[config.mk]
export PLATFORM = asap7
export DESIGN_NAME = pwm_duty_ramp_ctrl
export DESIGN_NICKNAME = d
export VERILOG_FILES = /design/src/rtl/pwm_pkg.sv /design/src/rtl/pwm_duty_ramp_ctrl.sv
export SDC_FILE = /design/constraint.sdc
export NUM_CORES = 1
export LEC_CHECK = 0
export BUFFER_PORTS_ARGS = -buffer_cell BUFx2_ASAP7_75t_R
export CAP_MARGIN = 20
export CORE_AREA = 1 1 11.1 9.3
export CORNER = BC
export CTS_BUF_LIST = BUFx8_ASAP7_75t_R
export DETAILED_ROUTE_END_ITERATION = 8
export DIE_AREA = 0 0 12.1 10.3
export GPL_ROUTABILITY_DRIVEN = 0
export PLACE_DENSITY = 0.7
export SYNTH_ARGS = -nofsm -noshare
export SYNTH_HDL_FRONTEND = slang
export SYNTH_SLANG_ARGS = --single-unit
[constraint.sdc]
# times in ps, capacitances in fF
create_clock -name clk -period 990 [get_ports clk]
set_input_delay 148.5 -clock clk [delete_from_list [all_inputs] [get_ports clk]]
set_output_delay 148.5 -clock clk [all_outputs]
set_load 3 [all_outputs]
[src/rtl/pwm_pkg.sv]
// Shared PWM controller types and helpers.
package pwm_pkg;

  typedef enum logic {
    IDLE = 1'b0,
    RAMP = 1'b1
  } pwm_state_e;

  // Saturate a requested duty to the legal maximum.
  function automatic int unsigned sat_duty(input int unsigned duty, input int unsigned max_duty);
    return (duty > max_duty) ? max_duty : duty;
  endfunction

endpackage

[src/rtl/pwm_duty_ramp_ctrl.sv]
// Duty-cycle ramp sequencer: walks the PWM compare value toward a commanded target,
// one step per PWM period, so the core never sees a mid-period compare change.
//
// state | meaning
// IDLE  | cmpa settled at target; commands accepted when en is high
// RAMP  | stepping cmpa toward target on each period_start with en high
module pwm_duty_ramp_ctrl
  import pwm_pkg::*;
#(
  parameter int KPERIOD = 50,
  localparam int DW = $clog2(KPERIOD + 1)
) (
  input  logic          clk,
  input  logic          rst,
  input  logic          en,
  input  logic          period_start,
  input  logic          cmd_valid,
  output logic          cmd_ready,
  input  logic [DW-1:0] cmd_duty,
  input  logic [DW-1:0] cmd_step,
  output logic [DW-1:0] cmpa,
  output logic          busy,
  output logic          done,
  output logic          clamp_err
);

  localparam logic [DW-1:0] KMAX = DW'(KPERIOD);

  pwm_state_e    state_q, state_d;
  logic [DW-1:0] cmpa_q, cmpa_d;
  logic [DW-1:0] target_q, target_d;
  logic [DW-1:0] step_q, step_d;
  logic          done_q, done_d;
  logic          clamp_q, clamp_d;

  logic          accept;
  logic [DW-1:0] cmd_target;
  logic          ramp_up;
  logic [DW:0]   diff;

  assign cmd_ready  = (state_q == IDLE) && en && !rst;
  assign accept     = cmd_valid && cmd_ready;
  assign cmd_target = DW'(sat_duty(32'(cmd_duty), 32'(KPERIOD)));

  // Distance is taken in DW+1 bits so the direction-dependent subtract never wraps.
  assign ramp_up = target_q > cmpa_q;
  assign diff    = ramp_up ? ({1'b0, target_q} - {1'b0, cmpa_q})
                           : ({1'b0, cmpa_q} - {1'b0, target_q});

  always_comb begin
    state_d  = state_q;
    cmpa_d   = cmpa_q;
    target_d = target_q;
    step_d   = step_q;
    done_d   = 1'b0;
    clamp_d  = 1'b0;
    unique case (state_q)
      IDLE: begin
        if (accept) begin
          target_d = cmd_target;
          step_d   = (cmd_step == '0) ? DW'(1) : cmd_step;
          clamp_d  = cmd_duty > KMAX;
          if (cmd_target == cmpa_q) begin
            done_d = 1'b1;
          end else begin
            state_d = RAMP;
          end
        end
      end
      RAMP: begin
        if (period_start && en) begin
          if (diff <= {1'b0, step_q}) begin
            cmpa_d  = target_q;
            state_d = IDLE;
            done_d  = 1'b1;
          end else if (ramp_up) begin
            cmpa_d = cmpa_q + step_q;
          end else begin
            cmpa_d = cmpa_q - step_q;
          end
        end
      end
      default: state_d = IDLE;
    endcase
  end

  always_ff @(posedge clk) begin
    if (rst) begin
      state_q  <= IDLE;
      cmpa_q   <= '0;
      target_q <= '0;
      step_q   <= '0;
      done_q   <= 1'b0;
      clamp_q  <= 1'b0;
    end else begin
      state_q  <= state_d;
      cmpa_q   <= cmpa_d;
      target_q <= target_d;
      step_q   <= step_d;
      done_q   <= done_d;
      clamp_q  <= clamp_d;
    end
  end

  assign cmpa      = cmpa_q;
  assign busy      = (state_q == RAMP);
  assign done      = done_q;
  assign clamp_err = clamp_q;

endmodule

==> impl_results.html, run 1 <==
<table>
<tr><th>Metric</th><th>Value</th></tr>
<tr><th colspan="2">Synthesis</th></tr>
<tr><td>Yosys warnings</td><td>1</td></tr>
<tr><td>Distinct cell type count after synthesis</td><td>40</td></tr>
<tr><td>Flip-flop and latch count after synthesis</td><td>21</td></tr>
<tr><td>Sequential share of the synthesized area</td><td>0.156</td></tr>
<tr><td>Cell count after synthesis</td><td>330</td></tr>
<tr><td>Synthesized cell area</td><td>approximately 40 µm²</td></tr>
<tr><td>Mean instance size in the synthesized netlist</td><td>0.119 µm²</td></tr>
<tr><td>Number of nets in the synthesized netlist</td><td>350</td></tr>
<tr><th colspan="2">STA</th></tr>
<tr><td>Post-Route Hold Slack</td><td>47.6 ps</td></tr>
<tr><td>Achievable clock frequency</td><td>2400 MHz</td></tr>
<tr><td>Final setup TNS</td><td>0 ps</td></tr>
<tr><td>Clock tree skew after final layout</td><td>~2.1 ps</td></tr>
<tr><td>Final critical-path share of the clock period</td><td>0.421</td></tr>
<tr><td>Worst slew margin</td><td>0.533</td></tr>
<tr><td>Final period demand of the worst path</td><td>between 400 and 500 ps</td></tr>
<tr><td>Final hold vios</td><td>0</td></tr>
<tr><td>Number of failing setup endpoints in the final timing report</td><td>0</td></tr>
<tr><td>Measured slew at the worst slew-check pin</td><td>roughly 150 ps</td></tr>
<tr><td>Number of slew-limit violations in the final report</td><td>0</td></tr>
<tr><td>RSZ-0062 raised after global routing</td><td>false</td></tr>
<tr><th colspan="2">Critical path</th></tr>
<tr><td>Type of element capturing the critical path</td><td>flop</td></tr>
<tr><td>Worst path cell trace</td><td>INVx2, FAx1, AOI221x1, OAI21x1, NAND2x1, AND4x1, OA211x2, OR4x1, OA211x2, OA31x2</td></tr>
<tr><td>Req. time, crit path</td><td>1023 ps</td></tr>
<tr><td>Critical Path Source Type</td><td>flop</td></tr>
<tr><td>Critical Setup Path Class</td><td>flop to flop</td></tr>
<tr><td>Buffer and inverter count on the worst path</td><td>1</td></tr>
<tr><td>Cell type of the slowest stage on the worst timing path</td><td>DFFHQNx1</td></tr>
<tr><td>CP arrival</td><td>450 ps</td></tr>
<tr><td>Largest stage delay on the critical path</td><td>about 66 ps</td></tr>
<tr><td>Most frequent cell on the critical path</td><td>OA211x2</td></tr>
<tr><td>Crit path max fanout</td><td>12</td></tr>
<tr><td>Kind of cell adding the most delay to the critical path</td><td>compound AO/OA/AOI/OAI gates</td></tr>
<tr><th colspan="2">Global route</th></tr>
<tr><td>Global-route track usage on M4</td><td>0.0254</td></tr>
<tr><td>Global-route wire length before repair</td><td>around 1400 µm</td></tr>
<tr><td>Vias in the first global route</td><td>2,794</td></tr>
<tr><td>GRT M3 Usage</td><td>0.150</td></tr>
<tr><td>Maximum number of pins on one net before global-route repair</td><td>20</td></tr>
<tr><td>GRT Max-Usage Layer</td><td>M2</td></tr>
<tr><td>Fraction of M2 tracks used by global routing</td><td>0.237</td></tr>
<tr><td>Global-route total usage across every layer</td><td>0.0877</td></tr>
<tr><td>GRT overflow</td><td>0</td></tr>
<tr><th colspan="2">Power</th></tr>
<tr><td>Leakage power</td><td>28.3 nW</td></tr>
<tr><td>Final Total Pwr</td><td>0.000116 W</td></tr>
<tr><td>Worst vdd rail ir drop</td><td>0.000943 V</td></tr>
<tr><td>Cell area power density</td><td>2810 nW/µm²</td></tr>
<tr><th colspan="2">Detailed routing</th></tr>
<tr><td>Final routed wire length divided by cell count</td><td>2.29 µm</td></tr>
<tr><td>Vias per inst</td><td>8.08</td></tr>
<tr><td>Remaining DRCs</td><td>0</td></tr>
<tr><td>Vias</td><td>3,184</td></tr>
<tr><td>Remaining antenna violation count</td><td>0</td></tr>
<tr><td>1st-pass router iterations</td><td>4</td></tr>
<tr><td>Drt total wl</td><td>904 µm</td></tr>
<tr><td>Initial DRC count</td><td>92</td></tr>
<tr><th colspan="2">Layout</th></tr>
<tr><td>Ratio of cells with drive above 1 in the final layout</td><td>0.440</td></tr>
<tr><td>Final core area utilization</td><td>0.505</td></tr>
<tr><td>Leading cell type in the layout, fill and taps excluded</td><td>NAND2x1</td></tr>
<tr><td>Most frequent cells in the layout</td><td>29 x NAND2x1, 27 x AND2x2, 26 x BUFx2</td></tr>
<tr><td>Final-stage net count</td><td>between 300 and 400</td></tr>
<tr><td>Synthesis-to-finish area growth</td><td>4.53%</td></tr>
<tr><td>Antenna Diode Count</td><td>0</td></tr>
<tr><td>Final non-filler cell total</td><td>394</td></tr>
<tr><th colspan="2">Clock network</th></tr>
<tr><td>Clock insertion delay at the later pin of the skew report</td><td>36 ps</td></tr>
<tr><td>Number of buffers created by CTS</td><td>3</td></tr>
<tr><td>Clock tree from TritonCTS</td><td>built</td></tr>
<tr><td>Number of levels the H-tree was split into</td><td>1</td></tr>
<tr><td>CTS clock-pin slew for the worst setup and hold paths</td><td>12 ps</td></tr>
<tr><td>Master cell of the clock root buffer</td><td>BUFx8</td></tr>
<tr><td>Number of buffers added to fix hold violations after cts</td><td>0</td></tr>
<tr><td>Post-CTS Setup Bufs</td><td>0</td></tr>
<tr><td>Total clock sinks</td><td>21</td></tr>
<tr><td>Number of instances resized during post-cts repair</td><td>0</td></tr>
<tr><td>Maximum buffer depth of the clock tree</td><td>2</td></tr>
<tr><th colspan="2">Placed design</th></tr>
<tr><td>Number of port buffers</td><td>26</td></tr>
<tr><td>Placed Instances</td><td>between 300 and 400</td></tr>
<tr><td>Detail Placement HPWL</td><td>709 µm</td></tr>
<tr><th colspan="2">Floorplan</th></tr>
<tr><td>Standard-cell row count</td><td>30</td></tr>
<tr><td># IOs</td><td>27</td></tr>
<tr><td>Chip Height</td><td>10.3 µm</td></tr>
<tr><td>Die area</td><td>~120 µm²</td></tr>
<tr><td>Horiz. Die Dim</td><td>about 12 µm</td></tr>
<tr><td>Core ar.</td><td>~81 µm²</td></tr>
<tr><td>Starting utilization of the core area</td><td>0.483</td></tr>
<tr><th colspan="2">Min path</th></tr>
<tr><td>Hold Path Class</td><td>flop to flop</td></tr>
<tr><th colspan="2">Outcome</th></tr>
<tr><td>Status</td><td>complete, no violations</td></tr>
<tr><th colspan="2">Job</th></tr>
<tr><td>Number of violations of the max-capacitance limit</td><td>0</td></tr>
</table>
## per-layer routing
metal | vias up | routed length, µm
M7 | - | 0
M6 | 0 | 0
M5 | 0 | 23
M4 | 25 | 114
M3 | 244 | 393
M2 | 1726 | 374
M1 | 1189 | -
## state kept, by name (all words and copies together), names as in the netlist
| register | flops |
|---|---|
| step_q | 6 |
| target_q | 6 |
| done | 1 |
| busy | 1 |
| cmpa | 6 |
| clamp_err | 1 |
## per-stage QoR
step           instance area, µm²  worst slack (ps)
5_1_grt                      41.1               563
3_5_place_dp                 40.5               576
6_report                     41.1               573
3_3_place_gp                 40.5               584
2_1_floorplan                39.3               602
4_1_cts                      41.1               580
## worst register-to-register path, delay by kind of cell (launching register included)
family	cells	stage delay (ps)
AO/OA/AOI/OAI	5	179
adder cells (fa/ha/maj)	1	51
buffers and inverters	1	30
flip-flops	1	66
AND/OR/NAND/NOR	3	90
## cell type report
cell class              instances  area [µm²]
clock buffers                   3       0.525
clock inverters                 1      0.0583
fillers                       423        40.3
inverters                      31        1.52
multi-input cells             252        29.2
flip-flops and latches         21        6.12
well taps                      60        1.75
repair buffers                 26        1.90
## path summary, 6_finish.rpt
kind,from,to,slack (ps),cells past startpoint
worst max-delay path,cmpa[1]$_SDFFE_PP0P_,cmpa[0]$_SDFFE_PP0P_,573,10
worst min-delay path,busy$_SDFF_PP0_,busy$_SDFF_PP0_,48,2
worst max register to register,cmpa[1]$_SDFFE_PP0P_,cmpa[0]$_SDFFE_PP0P_,573,10
worst min register to register,busy$_SDFF_PP0_,busy$_SDFF_PP0_,48,2
## cell families after synthesis
| group | share of synthesized area |
|---|---|
| XOR/XNOR | 0.0820 |
| AO/OA/AOI/OAI | 0.332 |
| flip-flops | 0.156 |
| buffers and inverters | 0.101 |
| adder cells (fa/ha/maj) | 0.0456 |
| AND/OR/NAND/NOR | 0.284 |
## synth_stat cells
library cell | instances | area [µm²]
NAND2x1 | 29 | 2.54
AND2x2 | 27 | 2.36
INVx1 | 23 | 1.01
OA211x2 | 23 | 2.68
DFFHQNx1 | 21 | 6.12
AO21x1 | 18 | 1.57
BUFx2 | 16 | 1.17
AND3x1 | 13 | 1.14
AO221x1 | 13 | 1.90
XNOR2x2 | 11 | 1.76
AND4x1 | 10 | 1.02
OA21x2 | 10 | 1.02
OR3x1 | 10 | 0.875
MAJx2 | 9 | 1.18
NOR2x1 | 9 | 0.787
OR2x2 | 9 | 0.787
XOR2x2 | 8 | 1.28
BUFx6f | 7 | 1.02
INVx2 | 7 | 0.408
AOI211x1 | 6 | 1.05
OAI21x1 | 6 | 0.700
OA31x2 | 5 | 1.09
AO32x1 | 4 | 0.467
OR4x1 | 4 | 0.408
OR5x1 | 4 | 0.467
AO31x2 | 3 | 0.700
AOI21x1 | 3 | 0.350
AOI22x1 | 3 | 0.437
BUFx3 | 3 | 0.262
FAx1 | 3 | 0.612
NAND3x1 | 3 | 0.481
AOI221x1 | 2 | 0.408
AO211x2 | 1 | 0.233
AO22x1 | 1 | 0.131
INVx5 | 1 | 0.102
NAND2x2 | 1 | 0.146
NOR2x2 | 1 | 0.146
OA22x2 | 1 | 0.146
OAI22x1 | 1 | 0.146
XNOR2x1 | 1 | 0.175
## where the power goes
group	internal (W)	switching, W	total [W]
Sequential	0.0000337	0.00000311	0.0000368
Clock	0.0000141	0.0000112	0.0000253
Combinational	0.0000260	0.0000273	0.0000534
Total	0.0000739	0.0000416	0.000116
(Power assumes the default switching activity.)
==> inputs of run 2 (changes only) <==
Settings changed: ABC_AREA from default to 1, CORE_AREA 1 1 11.1 9.3 to 1 1 10.4 8.7, DIE_AREA 0 0 12.1 10.3 to 0 0 11.4 9.7, PLACE_DENSITY 0.7 to 0.71.
Clock period 990 ps to 410 ps, I/O delays scaled along.
==> run 2 against run 1 <==
Clock skew grew 0.16 ps. Flip-flop and latch count unchanged. Non-clock buffer count increased by 2. Clock-buffer cell count unchanged. Largest cell class unchanged.
==> impl_results.html, run 2 <==
<table>
<tr><th>Metric</th><th>Value</th></tr>
<tr><th colspan="2">Clock network</th></tr>
<tr><td>Post-CTS Setup Bufs</td><td>0</td></tr>
<tr><td>Number of levels the H-tree was split into</td><td>1</td></tr>
<tr><td>Total clock sinks</td><td>21</td></tr>
<tr><td>Clock tree from TritonCTS</td><td>built</td></tr>
<tr><td>Clock insertion delay at the later pin of the skew report</td><td>~35 ps</td></tr>
<tr><td>Number of instances resized during post-cts repair</td><td>0</td></tr>
<tr><td>Number of buffers added to fix hold violations after cts</td><td>0</td></tr>
<tr><td>CTS clock-pin slew for the worst setup and hold paths</td><td>15 ps</td></tr>
<tr><td>Master cell of the clock root buffer</td><td>BUFx8</td></tr>
<tr><td>Number of buffers created by CTS</td><td>3</td></tr>
<tr><td>Maximum buffer depth of the clock tree</td><td>2</td></tr>
<tr><th colspan="2">Synthesis</th></tr>
<tr><td>Most used flip-flop cell after synthesis</td><td>DFFHQNx1</td></tr>
<tr><td>Synthesized-area fraction occupied by and/or/nand/nor cells</td><td>0.300</td></tr>
<tr><td>Post-synth top area cell</td><td>DFFHQNx1</td></tr>
<tr><td>Most numerous cell in the Yosys netlist</td><td>INVx1</td></tr>
<tr><td>Number of nets in the synthesized netlist</td><td>325</td></tr>
<tr><td>Yosys warnings</td><td>1</td></tr>
<tr><td>Synthesized cell area</td><td>34.1 µm²</td></tr>
<tr><td>Cell count after synthesis</td><td>just over 300</td></tr>
<tr><td>Sequential share of the synthesized area</td><td>0.179</td></tr>
<tr><td>Most numerous cell types in the synthesized netlist</td><td>50 x INVx1, 44 x NAND2x1, 31 x AOI21x1, 25 x NOR2x1, 22 x OA21x2</td></tr>
<tr><td>Mean instance size in the synthesized netlist</td><td>0.112 µm²</td></tr>
<tr><td>Biggest area contributors in the synthesized netlist</td><td>DFFHQNx1 18%, NAND2x1 11%, AOI21x1 11%, XOR2x2 7.5%, OAI21x1 6.8%</td></tr>
<tr><td>Distinct cell type count after synthesis</td><td>30</td></tr>
<tr><td>Arithmetic-cell share of the synthesized area counting full adders, half adders and majority gates</td><td>0.0218</td></tr>
<tr><td>Share of the synthesized area in the top cell type</td><td>0.179</td></tr>
<tr><td>Post-synthesis xor/xnor area fraction</td><td>0.103</td></tr>
<tr><td>Post-synthesis compound-gate area fraction</td><td>0.279</td></tr>
<tr><td>Flip-flop and latch count after synthesis</td><td>21</td></tr>
<tr><td>FFs w/ async S/R, synth</td><td>0</td></tr>
<tr><td>Largest family of logic cells by synthesized area</td><td>simple AND/OR/NAND/NOR gates</td></tr>
<tr><th colspan="2">Critical path</th></tr>
<tr><td>Setup slack, reg-to-reg</td><td>54 ps</td></tr>
<tr><td>CP arrival</td><td>382 ps</td></tr>
<tr><td>Req. time, crit path</td><td>436 ps</td></tr>
<tr><td>Type of element capturing the critical path</td><td>flop</td></tr>
<tr><td>Crit path max fanout</td><td>8</td></tr>
<tr><td>Critical Setup Path Class</td><td>flop to flop</td></tr>
<tr><td>Origin of the critical flop-to-flop path</td><td>cmpa[0]$_SDFFE_PP0P_</td></tr>
<tr><td>End of the worst register-to-register path</td><td>cmpa[4]$_SDFFE_PP0P_</td></tr>
<tr><td>Cell depth of the worst flop-to-flop path</td><td>18</td></tr>
<tr><td>Critical Path Source Type</td><td>flop</td></tr>
<tr><th colspan="2">Layout</th></tr>
<tr><td>Synthesis-to-finish area growth</td><td>8.97%</td></tr>
<tr><td>Ratio of cells with drive above 1 in the final layout</td><td>0.317</td></tr>
<tr><td>Final non-filler cell total</td><td>381</td></tr>
<tr><td>Antenna Diode Count</td><td>0</td></tr>
<tr><td>Count of filler cells inserted in the layout</td><td>about 400</td></tr>
<tr><td>Most frequent cells in the layout</td><td>50 x INVx1, 44 x NAND2x1, 31 x AOI21x1</td></tr>
<tr><td>Footprint of the flip-flops and latches</td><td>6.12 µm²</td></tr>
<tr><td>Final-stage net count</td><td>346</td></tr>
<tr><td>Combined area of the multi-input logic cells</td><td>24.1 µm²</td></tr>
<tr><td>Leading cell type in the layout, fill and taps excluded</td><td>INVx1</td></tr>
<tr><td>Final core area utilization</td><td>0.527</td></tr>
<tr><th colspan="2">Floorplan</th></tr>
<tr><td>Chip Height</td><td>9.70 µm</td></tr>
<tr><td>Horiz. Die Dim</td><td>~11 µm</td></tr>
<tr><td>Die area</td><td>111 µm²</td></tr>
<tr><td>Starting utilization of the core area</td><td>0.483</td></tr>
<tr><td>Core ar.</td><td>a little over 70 µm²</td></tr>
<tr><td>Standard-cell row count</td><td>28</td></tr>
<tr><td># IOs</td><td>27</td></tr>
<tr><th colspan="2">Power</th></tr>
<tr><td>Leakage power</td><td>25.0 nW</td></tr>
<tr><td>Worst vdd rail ir drop</td><td>0.00216 V</td></tr>
<tr><td>Final Total Pwr</td><td>between 0.0003 and 0.0004 W</td></tr>
<tr><td>Cell area power density</td><td>approximately 8500 nW/µm²</td></tr>
<tr><th colspan="2">Detailed routing</th></tr>
<tr><td>Remaining antenna violation count</td><td>0</td></tr>
<tr><td>Vias</td><td>2,392</td></tr>
<tr><td>1st-pass router iterations</td><td>3</td></tr>
<tr><td>Final routed wire length divided by cell count</td><td>1.67 µm</td></tr>
<tr><td>Remaining DRCs</td><td>0</td></tr>
<tr><td>Initial DRC count</td><td>38</td></tr>
<tr><td>Vias per inst</td><td>6.28</td></tr>
<tr><td>Drt total wl</td><td>roughly 640 µm</td></tr>
<tr><th colspan="2">Job</th></tr>
<tr><td>Number of violations of the max-capacitance limit</td><td>0</td></tr>
<tr><th colspan="2">STA</th></tr>
<tr><td>Worst slew margin</td><td>0.748</td></tr>
<tr><td>Measured slew at the worst slew-check pin</td><td>80.7 ps</td></tr>
<tr><td>Final setup TNS</td><td>0 ps</td></tr>
<tr><td>Number of slew-limit violations in the final report</td><td>0</td></tr>
<tr><td>Final hold vios</td><td>0</td></tr>
<tr><td>RSZ-0062 raised after global routing</td><td>false</td></tr>
<tr><td>Final critical-path share of the clock period</td><td>0.869</td></tr>
<tr><td>Achievable clock frequency</td><td>between 2000 and 3000 MHz</td></tr>
<tr><td>Number of failing setup endpoints in the final timing report</td><td>0</td></tr>
<tr><td>Final period demand of the worst path</td><td>356 ps</td></tr>
<tr><td>Clock tree skew after final layout</td><td>2.22 ps</td></tr>
<tr><th colspan="2">Global route</th></tr>
<tr><td>GRT overflow</td><td>0</td></tr>
<tr><td>Vias in the first global route</td><td>2,216</td></tr>
<tr><td>Global-route wire length before repair</td><td>approximately 1100 µm</td></tr>
<tr><td>Global-route total usage across every layer</td><td>0.0726</td></tr>
<tr><td>Maximum number of pins on one net before global-route repair</td><td>15</td></tr>
<tr><th colspan="2">Min path</th></tr>
<tr><td>Worst hold path endpoint</td><td>step_q[2]$_SDFFE_PP0P_</td></tr>
<tr><td>Hold Path Class</td><td>input pin to flop</td></tr>
<tr><td>Source of the worst hold timing path</td><td>cmd_step[2]</td></tr>
<tr><td>Worst hold path depth</td><td>2</td></tr>
<tr><th colspan="2">Outcome</th></tr>
<tr><td>Status</td><td>complete, no violations</td></tr>
<tr><th colspan="2">Placed design</th></tr>
<tr><td>Placed Instances</td><td>approximately 380</td></tr>
<tr><td>Number of port buffers</td><td>26</td></tr>
<tr><td>Detail Placement HPWL</td><td>543 µm</td></tr>
</table>
-- run 2: changes by cell type in the layout (fill, tap and decap cells not counted), moves of 10 or more --
cell / previous run / this run
AOI21x1: 3 / 31
AO221x1: 13 / 0
OA21x2: 10 / 22
OA211x2: 23 / 0
NOR2x1: 9 / 25
OR3x1: 10 / 0
NAND2x1: 29 / 44
AND4x1: 10 / 0
AND2x2: 27 / 7
OAI21x1: 6 / 20
INVx1: 23 / 50
-- run 2: cell type report --
cell class                 instances  share of cell area
timing repair buffer              28              0.0557
clock buffer                       3              0.0141
tap                               56              0.0439
sequential                        21               0.165
multi-input combinational        215               0.647
inverter                          57              0.0733
clock inverter                     1             0.00157
-- run 2: how the worst max path moves through the flow --
stage | start | endpoint | slack, ps
final | cmpa[0]$_SDFFE_PP0P_ | cmpa[4]$_SDFFE_PP0P_ | 54
after global routing | cmpa[0]$_SDFFE_PP0P_ | cmpa[4]$_SDFFE_PP0P_ | 34
after CTS | cmpa[0]$_SDFFE_PP0P_ | cmpa[4]$_SDFFE_PP0P_ | 55
after detailed placement | cmpa[0]$_SDFFE_PP0P_ | cmpa[4]$_SDFFE_PP0P_ | 55
after global placement | cmpa[0]$_SDFFE_PP0P_ | cmpa[4]$_SDFFE_PP0P_ | 59
after floorplan | cmpa[1]$_SDFFE_PP0P_ | busy$_SDFF_PP0_ | 77
-- run 2: report_power, final --
part / internal [W] / switching, W
Combinational: 0.0000673 / 0.000102
Clock: 0.0000341 / 0.0000276
Sequential: 0.0000817 / 0.00000560
-- run 2: stage by stage --
| step | setup slack [ps] | hold slack (ps) | instance area [µm²] |
|---|---|---|---|
| 2_1_floorplan | 77.0 | 52.8 | 34.1 |
| 3_3_place_gp | 58.6 | 55.6 | 36.6 |
| 3_5_place_dp | 55.5 | 56.4 | 36.6 |
| 4_1_cts | 55.5 | 41.8 | 37.2 |
| 5_1_grt | 33.9 | 41.5 | 37.2 |
| 6_report | 53.6 | 41.8 | 37.2 |
-- run 2: cell families (layout without fill, tap and decap cells) --
| group | Yosys count | after routing |
|---|---|---|
| buffers and inverters | 69 | 89 |
| AO/OA/AOI/OAI | 86 | 86 |
| flip-flops | 21 | 21 |
| adder cells (fa/ha/maj) | 4 | 4 |
| AND/OR/NAND/NOR | 103 | 103 |
| XOR/XNOR | 22 | 22 |
-- run 2: layer usage --
layer,track usage,wire length (µm),vias to the layer above
M1,-,-,989
M2,0.184,282,1298
M3,0.133,289,91
M4,0.0209,48,14
M5,0.0152,15,0
M6,0,0,0
M7,0,0,-
-- run 2: critical path, stage by stage (launching register included) --
cell	delay, ps
DFFHQNx1	50
INVx2	17
NOR2x1	13
INVx1	16
FAx1	23
AOI21x1	21
OAI21x1	12
OAI21x1	26
BUFx3	30
NAND2x1	10
NAND2x1	14
INVx1	12
FAx1	25
INVx1	18
OAI21x1	15
NAND3x1	9
NAND2x1	10
OAI21x1	9
AOI21x1	10
==> inputs of run 3 (changes only) <==
--- a/config.mk
+++ b/config.mk
@@ -10,3 +10,3 @@
 export CAP_MARGIN = 20
-export CORE_AREA = 1 1 10.4 8.7
+export CORE_AREA = 1 1 11.2 9.4
 export CORNER = BC
@@ -14,5 +14,5 @@
 export DETAILED_ROUTE_END_ITERATION = 8
-export DIE_AREA = 0 0 11.4 9.7
+export DIE_AREA = 0 0 12.2 10.4
 export GPL_ROUTABILITY_DRIVEN = 0
-export PLACE_DENSITY = 0.71
+export PLACE_DENSITY = 0.62
 export SYNTH_ARGS = -nofsm -noshare
==> constraint.sdc (replaced) <==
# times in ps, capacitances in fF
create_clock -name clk -period 397 [get_ports clk]
set_input_delay 59.55 -clock clk [delete_from_list [all_inputs] [get_ports clk]]
set_output_delay 59.55 -clock clk [all_outputs]
set_load 5 [all_outputs]
==> run 3 against run 2 <==
Clock power is 5.3% higher. Via count is 1.2% higher. Sequential share of layout area is 0.090 points lower. Worst hold slack worse by 3.3 ps. Maximum frequency is 1.4% higher. Flip-flop and latch count stayed put. Wire length is 4.9% higher.
==> impl_results.html, run 3 (synthesis gave the netlist of run 2 again) <==
<table>
<tr><th>Metric</th><th>Value</th></tr>
<tr><th colspan="2">Clock network</th></tr>
<tr><td>Clock tree from TritonCTS</td><td>built</td></tr>
<tr><td>Master cell of the clock root buffer</td><td>BUFx8</td></tr>
<tr><td>Maximum buffer depth of the clock tree</td><td>2</td></tr>
<tr><td>Clock insertion delay at the later pin of the skew report</td><td>approximately 36 ps</td></tr>
<tr><td>Number of buffers created by CTS</td><td>3</td></tr>
<tr><td>Total clock sinks</td><td>21</td></tr>
<tr><td>CTS clock-pin slew for the worst setup and hold paths</td><td>15 ps</td></tr>
<tr><td>Number of buffers added to fix hold violations after cts</td><td>0</td></tr>
<tr><td>Number of instances resized during post-cts repair</td><td>0</td></tr>
<tr><td>Number of levels the H-tree was split into</td><td>1</td></tr>
<tr><td>Post-CTS Setup Bufs</td><td>0</td></tr>
<tr><th colspan="2">STA</th></tr>
<tr><td>Final period demand of the worst path</td><td>roughly 350 ps</td></tr>
<tr><td>Final setup TNS</td><td>0 ps</td></tr>
<tr><td>Achievable clock frequency</td><td>2850 MHz</td></tr>
<tr><td>Number of failing setup endpoints in the final timing report</td><td>0</td></tr>
<tr><td>RSZ-0062 raised after global routing</td><td>false</td></tr>
<tr><td>Measured slew at the worst slew-check pin</td><td>a little over 80 ps</td></tr>
<tr><td>Worst slew margin</td><td>0.742</td></tr>
<tr><td>Number of slew-limit violations in the final report</td><td>0</td></tr>
<tr><td>Final hold vios</td><td>0</td></tr>
<tr><td>Clock tree skew after final layout</td><td>about 2.1 ps</td></tr>
<tr><td>Final critical-path share of the clock period</td><td>0.885</td></tr>
<tr><th colspan="2">Global route</th></tr>
<tr><td>Global-route wire length before repair</td><td>1080 µm</td></tr>
<tr><td>GRT overflow</td><td>0</td></tr>
<tr><td>Vias in the first global route</td><td>2,249</td></tr>
<tr><td>Global-route total usage across every layer</td><td>0.0652</td></tr>
<tr><td>Maximum number of pins on one net before global-route repair</td><td>15</td></tr>
<tr><th colspan="2">Critical path</th></tr>
<tr><td>Most frequent cell on the critical path</td><td>NAND2x1</td></tr>
<tr><td>Worst path cell trace</td><td>INVx2, NOR2x1, INVx1, FAx1, AOI21x1, OAI21x1, OAI21x1, BUFx6f, NAND2x1, INVx1, OAI21x1, NAND2x1, NOR2x1, AOI21x1, XOR2x2, NAND2x1, NAND2x1, AOI21x1</td></tr>
<tr><td>Req. time, crit path</td><td>422 ps</td></tr>
<tr><td>Largest stage delay on the critical path</td><td>around 50 ps</td></tr>
<tr><td>Type of element capturing the critical path</td><td>flop</td></tr>
<tr><td>Setup slack, reg-to-reg</td><td>~46 ps</td></tr>
<tr><td>Critical Path Source Type</td><td>flop</td></tr>
<tr><td>Crit path max fanout</td><td>8</td></tr>
<tr><td>CP arrival</td><td>376 ps</td></tr>
<tr><td>Critical Setup Path Class</td><td>flop to flop</td></tr>
<tr><td>Cell type of the slowest stage on the worst timing path</td><td>DFFHQNx1</td></tr>
<tr><td>Cell depth of the worst flop-to-flop path</td><td>18</td></tr>
<tr><th colspan="2">Placed design</th></tr>
<tr><td>Detail Placement HPWL</td><td>582 µm</td></tr>
<tr><td>Number of port buffers</td><td>26</td></tr>
<tr><th colspan="2">Power</th></tr>
<tr><td>Fraction of power consumed by sequential logic</td><td>0.273</td></tr>
<tr><td>Internal Pwr Total</td><td>0.000191 W</td></tr>
<tr><td>Relative contribution of combinational cells to total power</td><td>0.531</td></tr>
<tr><td>Leakage power</td><td>25.1 nW</td></tr>
<tr><td>Cell area power density</td><td>around 8800 nW/µm²</td></tr>
<tr><td>Switching power of the nets</td><td>0.000140 W</td></tr>
<tr><td>Clock network fraction of total power</td><td>0.197</td></tr>
<tr><td>Switch share</td><td>0.423</td></tr>
<tr><td>Worst vdd rail ir drop</td><td>0.00324 V</td></tr>
<tr><td>Final Total Pwr</td><td>0.000331 W</td></tr>
<tr><th colspan="2">Detailed routing</th></tr>
<tr><td>Initial DRC count</td><td>32</td></tr>
<tr><td>Final routed wire length divided by cell count</td><td>roughly 1.7 µm</td></tr>
<tr><td>Vias per inst</td><td>~6.3</td></tr>
<tr><td>Vias</td><td>2,420</td></tr>
<tr><td>Drt total wl</td><td>666 µm</td></tr>
<tr><td>Remaining DRCs</td><td>0</td></tr>
<tr><td>Remaining antenna violation count</td><td>0</td></tr>
<tr><td>1st-pass router iterations</td><td>4</td></tr>
<tr><th colspan="2">Floorplan</th></tr>
<tr><td># IOs</td><td>27</td></tr>
<tr><td>Core ar.</td><td>82.2 µm²</td></tr>
<tr><td>Standard-cell row count</td><td>30</td></tr>
<tr><td>Starting utilization of the core area</td><td>0.415</td></tr>
<tr><td>Chip Height</td><td>10.4 µm</td></tr>
<tr><td>Die area</td><td>127 µm²</td></tr>
<tr><td>Horiz. Die Dim</td><td>~12 µm</td></tr>
<tr><th colspan="2">Min path</th></tr>
<tr><td>Worst hold path depth</td><td>2</td></tr>
<tr><td>Hold Path Class</td><td>input pin to flop</td></tr>
<tr><th colspan="2">Layout</th></tr>
<tr><td>Leading cell type in the layout, fill and taps excluded</td><td>INVx1</td></tr>
<tr><td>Footprint of the flip-flops and latches</td><td>6.12 µm²</td></tr>
<tr><td>Final-stage net count</td><td>346</td></tr>
<tr><td>Antenna Diode Count</td><td>0</td></tr>
<tr><td>Combined area of the multi-input logic cells</td><td>24.1 µm²</td></tr>
<tr><td>Count of filler cells inserted in the layout</td><td>between 400 and 500</td></tr>
<tr><td>Most frequent cells in the layout</td><td>50 x INVx1, 44 x NAND2x1, 31 x AOI21x1</td></tr>
<tr><td>Synthesis-to-finish area growth</td><td>9.57%</td></tr>
<tr><td>Ratio of cells with drive above 1 in the final layout</td><td>0.317</td></tr>
<tr><th colspan="2">Job</th></tr>
<tr><td>Number of violations of the max-capacitance limit</td><td>0</td></tr>
<tr><th colspan="2">Outcome</th></tr>
<tr><td>Status</td><td>complete, no violations</td></tr>
</table>
run 3: changes by cell type in the layout (fill, tap and decap cells not counted):
| cell | before | now |
|---|---|---|
| BUFx3 | 2 | 1 |
| INVx4 | 0 | 1 |
| BUFx6f | 0 | 1 |
| INVx2 | 5 | 4 |
run 3: path summary, 6_finish.rpt:
check | from | to
setup / recovery | cmpa[0]$_SDFFE_PP0P_ | cmpa[5]$_SDFFE_PP0P_
setup reg to reg | cmpa[0]$_SDFFE_PP0P_ | cmpa[5]$_SDFFE_PP0P_
hold reg to reg | target_q[0]$_SDFFE_PP0P_ | target_q[0]$_SDFFE_PP0P_
hold / removal | cmd_step[3] | step_q[3]$_SDFFE_PP0P_
run 3: critical path, delay by kind of cell (launching register included):
kind / cells / cell delay, ps
and+or+nand+nor: 6 / 74
DFF: 1 / 50
adders and majority gates: 1 / 24
xor gates and xnor gates: 1 / 21
buffers and inverters: 4 / 69
AOI/OAI and AO/OA: 6 / 99
run 3: stage by stage:
step | instance area [µm²] | util | hold WS (ps) | worst slack (ps) | cells
floorplan | 34.1 | - | 52.8 | 57.4 | 305
global placement | 36.8 | 0.447 | 56.2 | 49.4 | 381
detailed placement | 36.8 | 0.447 | 56.5 | 43.3 | 381
CTS | 37.4 | 0.455 | 39.0 | 46.9 | 385
global route | 37.4 | 0.455 | 38.4 | 29.3 | 385
finish | 37.4 | 0.455 | 38.5 | 45.7 | 385
run 3: area by class of cell:
type                    count  area share
well taps                  60      0.0468
clock buffers               3      0.0140
clock inverters             1     0.00234
inverters                  57      0.0729
repair buffers             28      0.0569
flip-flops and latches     21       0.164
multi-input cells         215       0.643
run 3: layer usage:
| layer | vias to the layer above | track usage | wire [µm] |
|---|---|---|---|
| M1 | 989 | - | - |
| M4 | 10 | 0.0204 | 64 |
| M2 | 1306 | 0.173 | 302 |
| M6 | 0 | 0 | 0 |
| M3 | 115 | 0.118 | 291 |
| M5 | 0 | 0.00585 | 8 |
| M7 | - | 0 | 0 |
run 3: power groups by stage:
stage          logic, W  clock network [W]  registers (W)
2_1_floorplan  0.000160                  0      0.0000908
3_3_place_gp   0.000175                  0      0.0000928
3_5_place_dp   0.000176                  0      0.0000928
4_1_cts        0.000176          0.0000660      0.0000902
5_1_grt        0.000183          0.0000676      0.0000904
6_report       0.000175          0.0000650      0.0000901
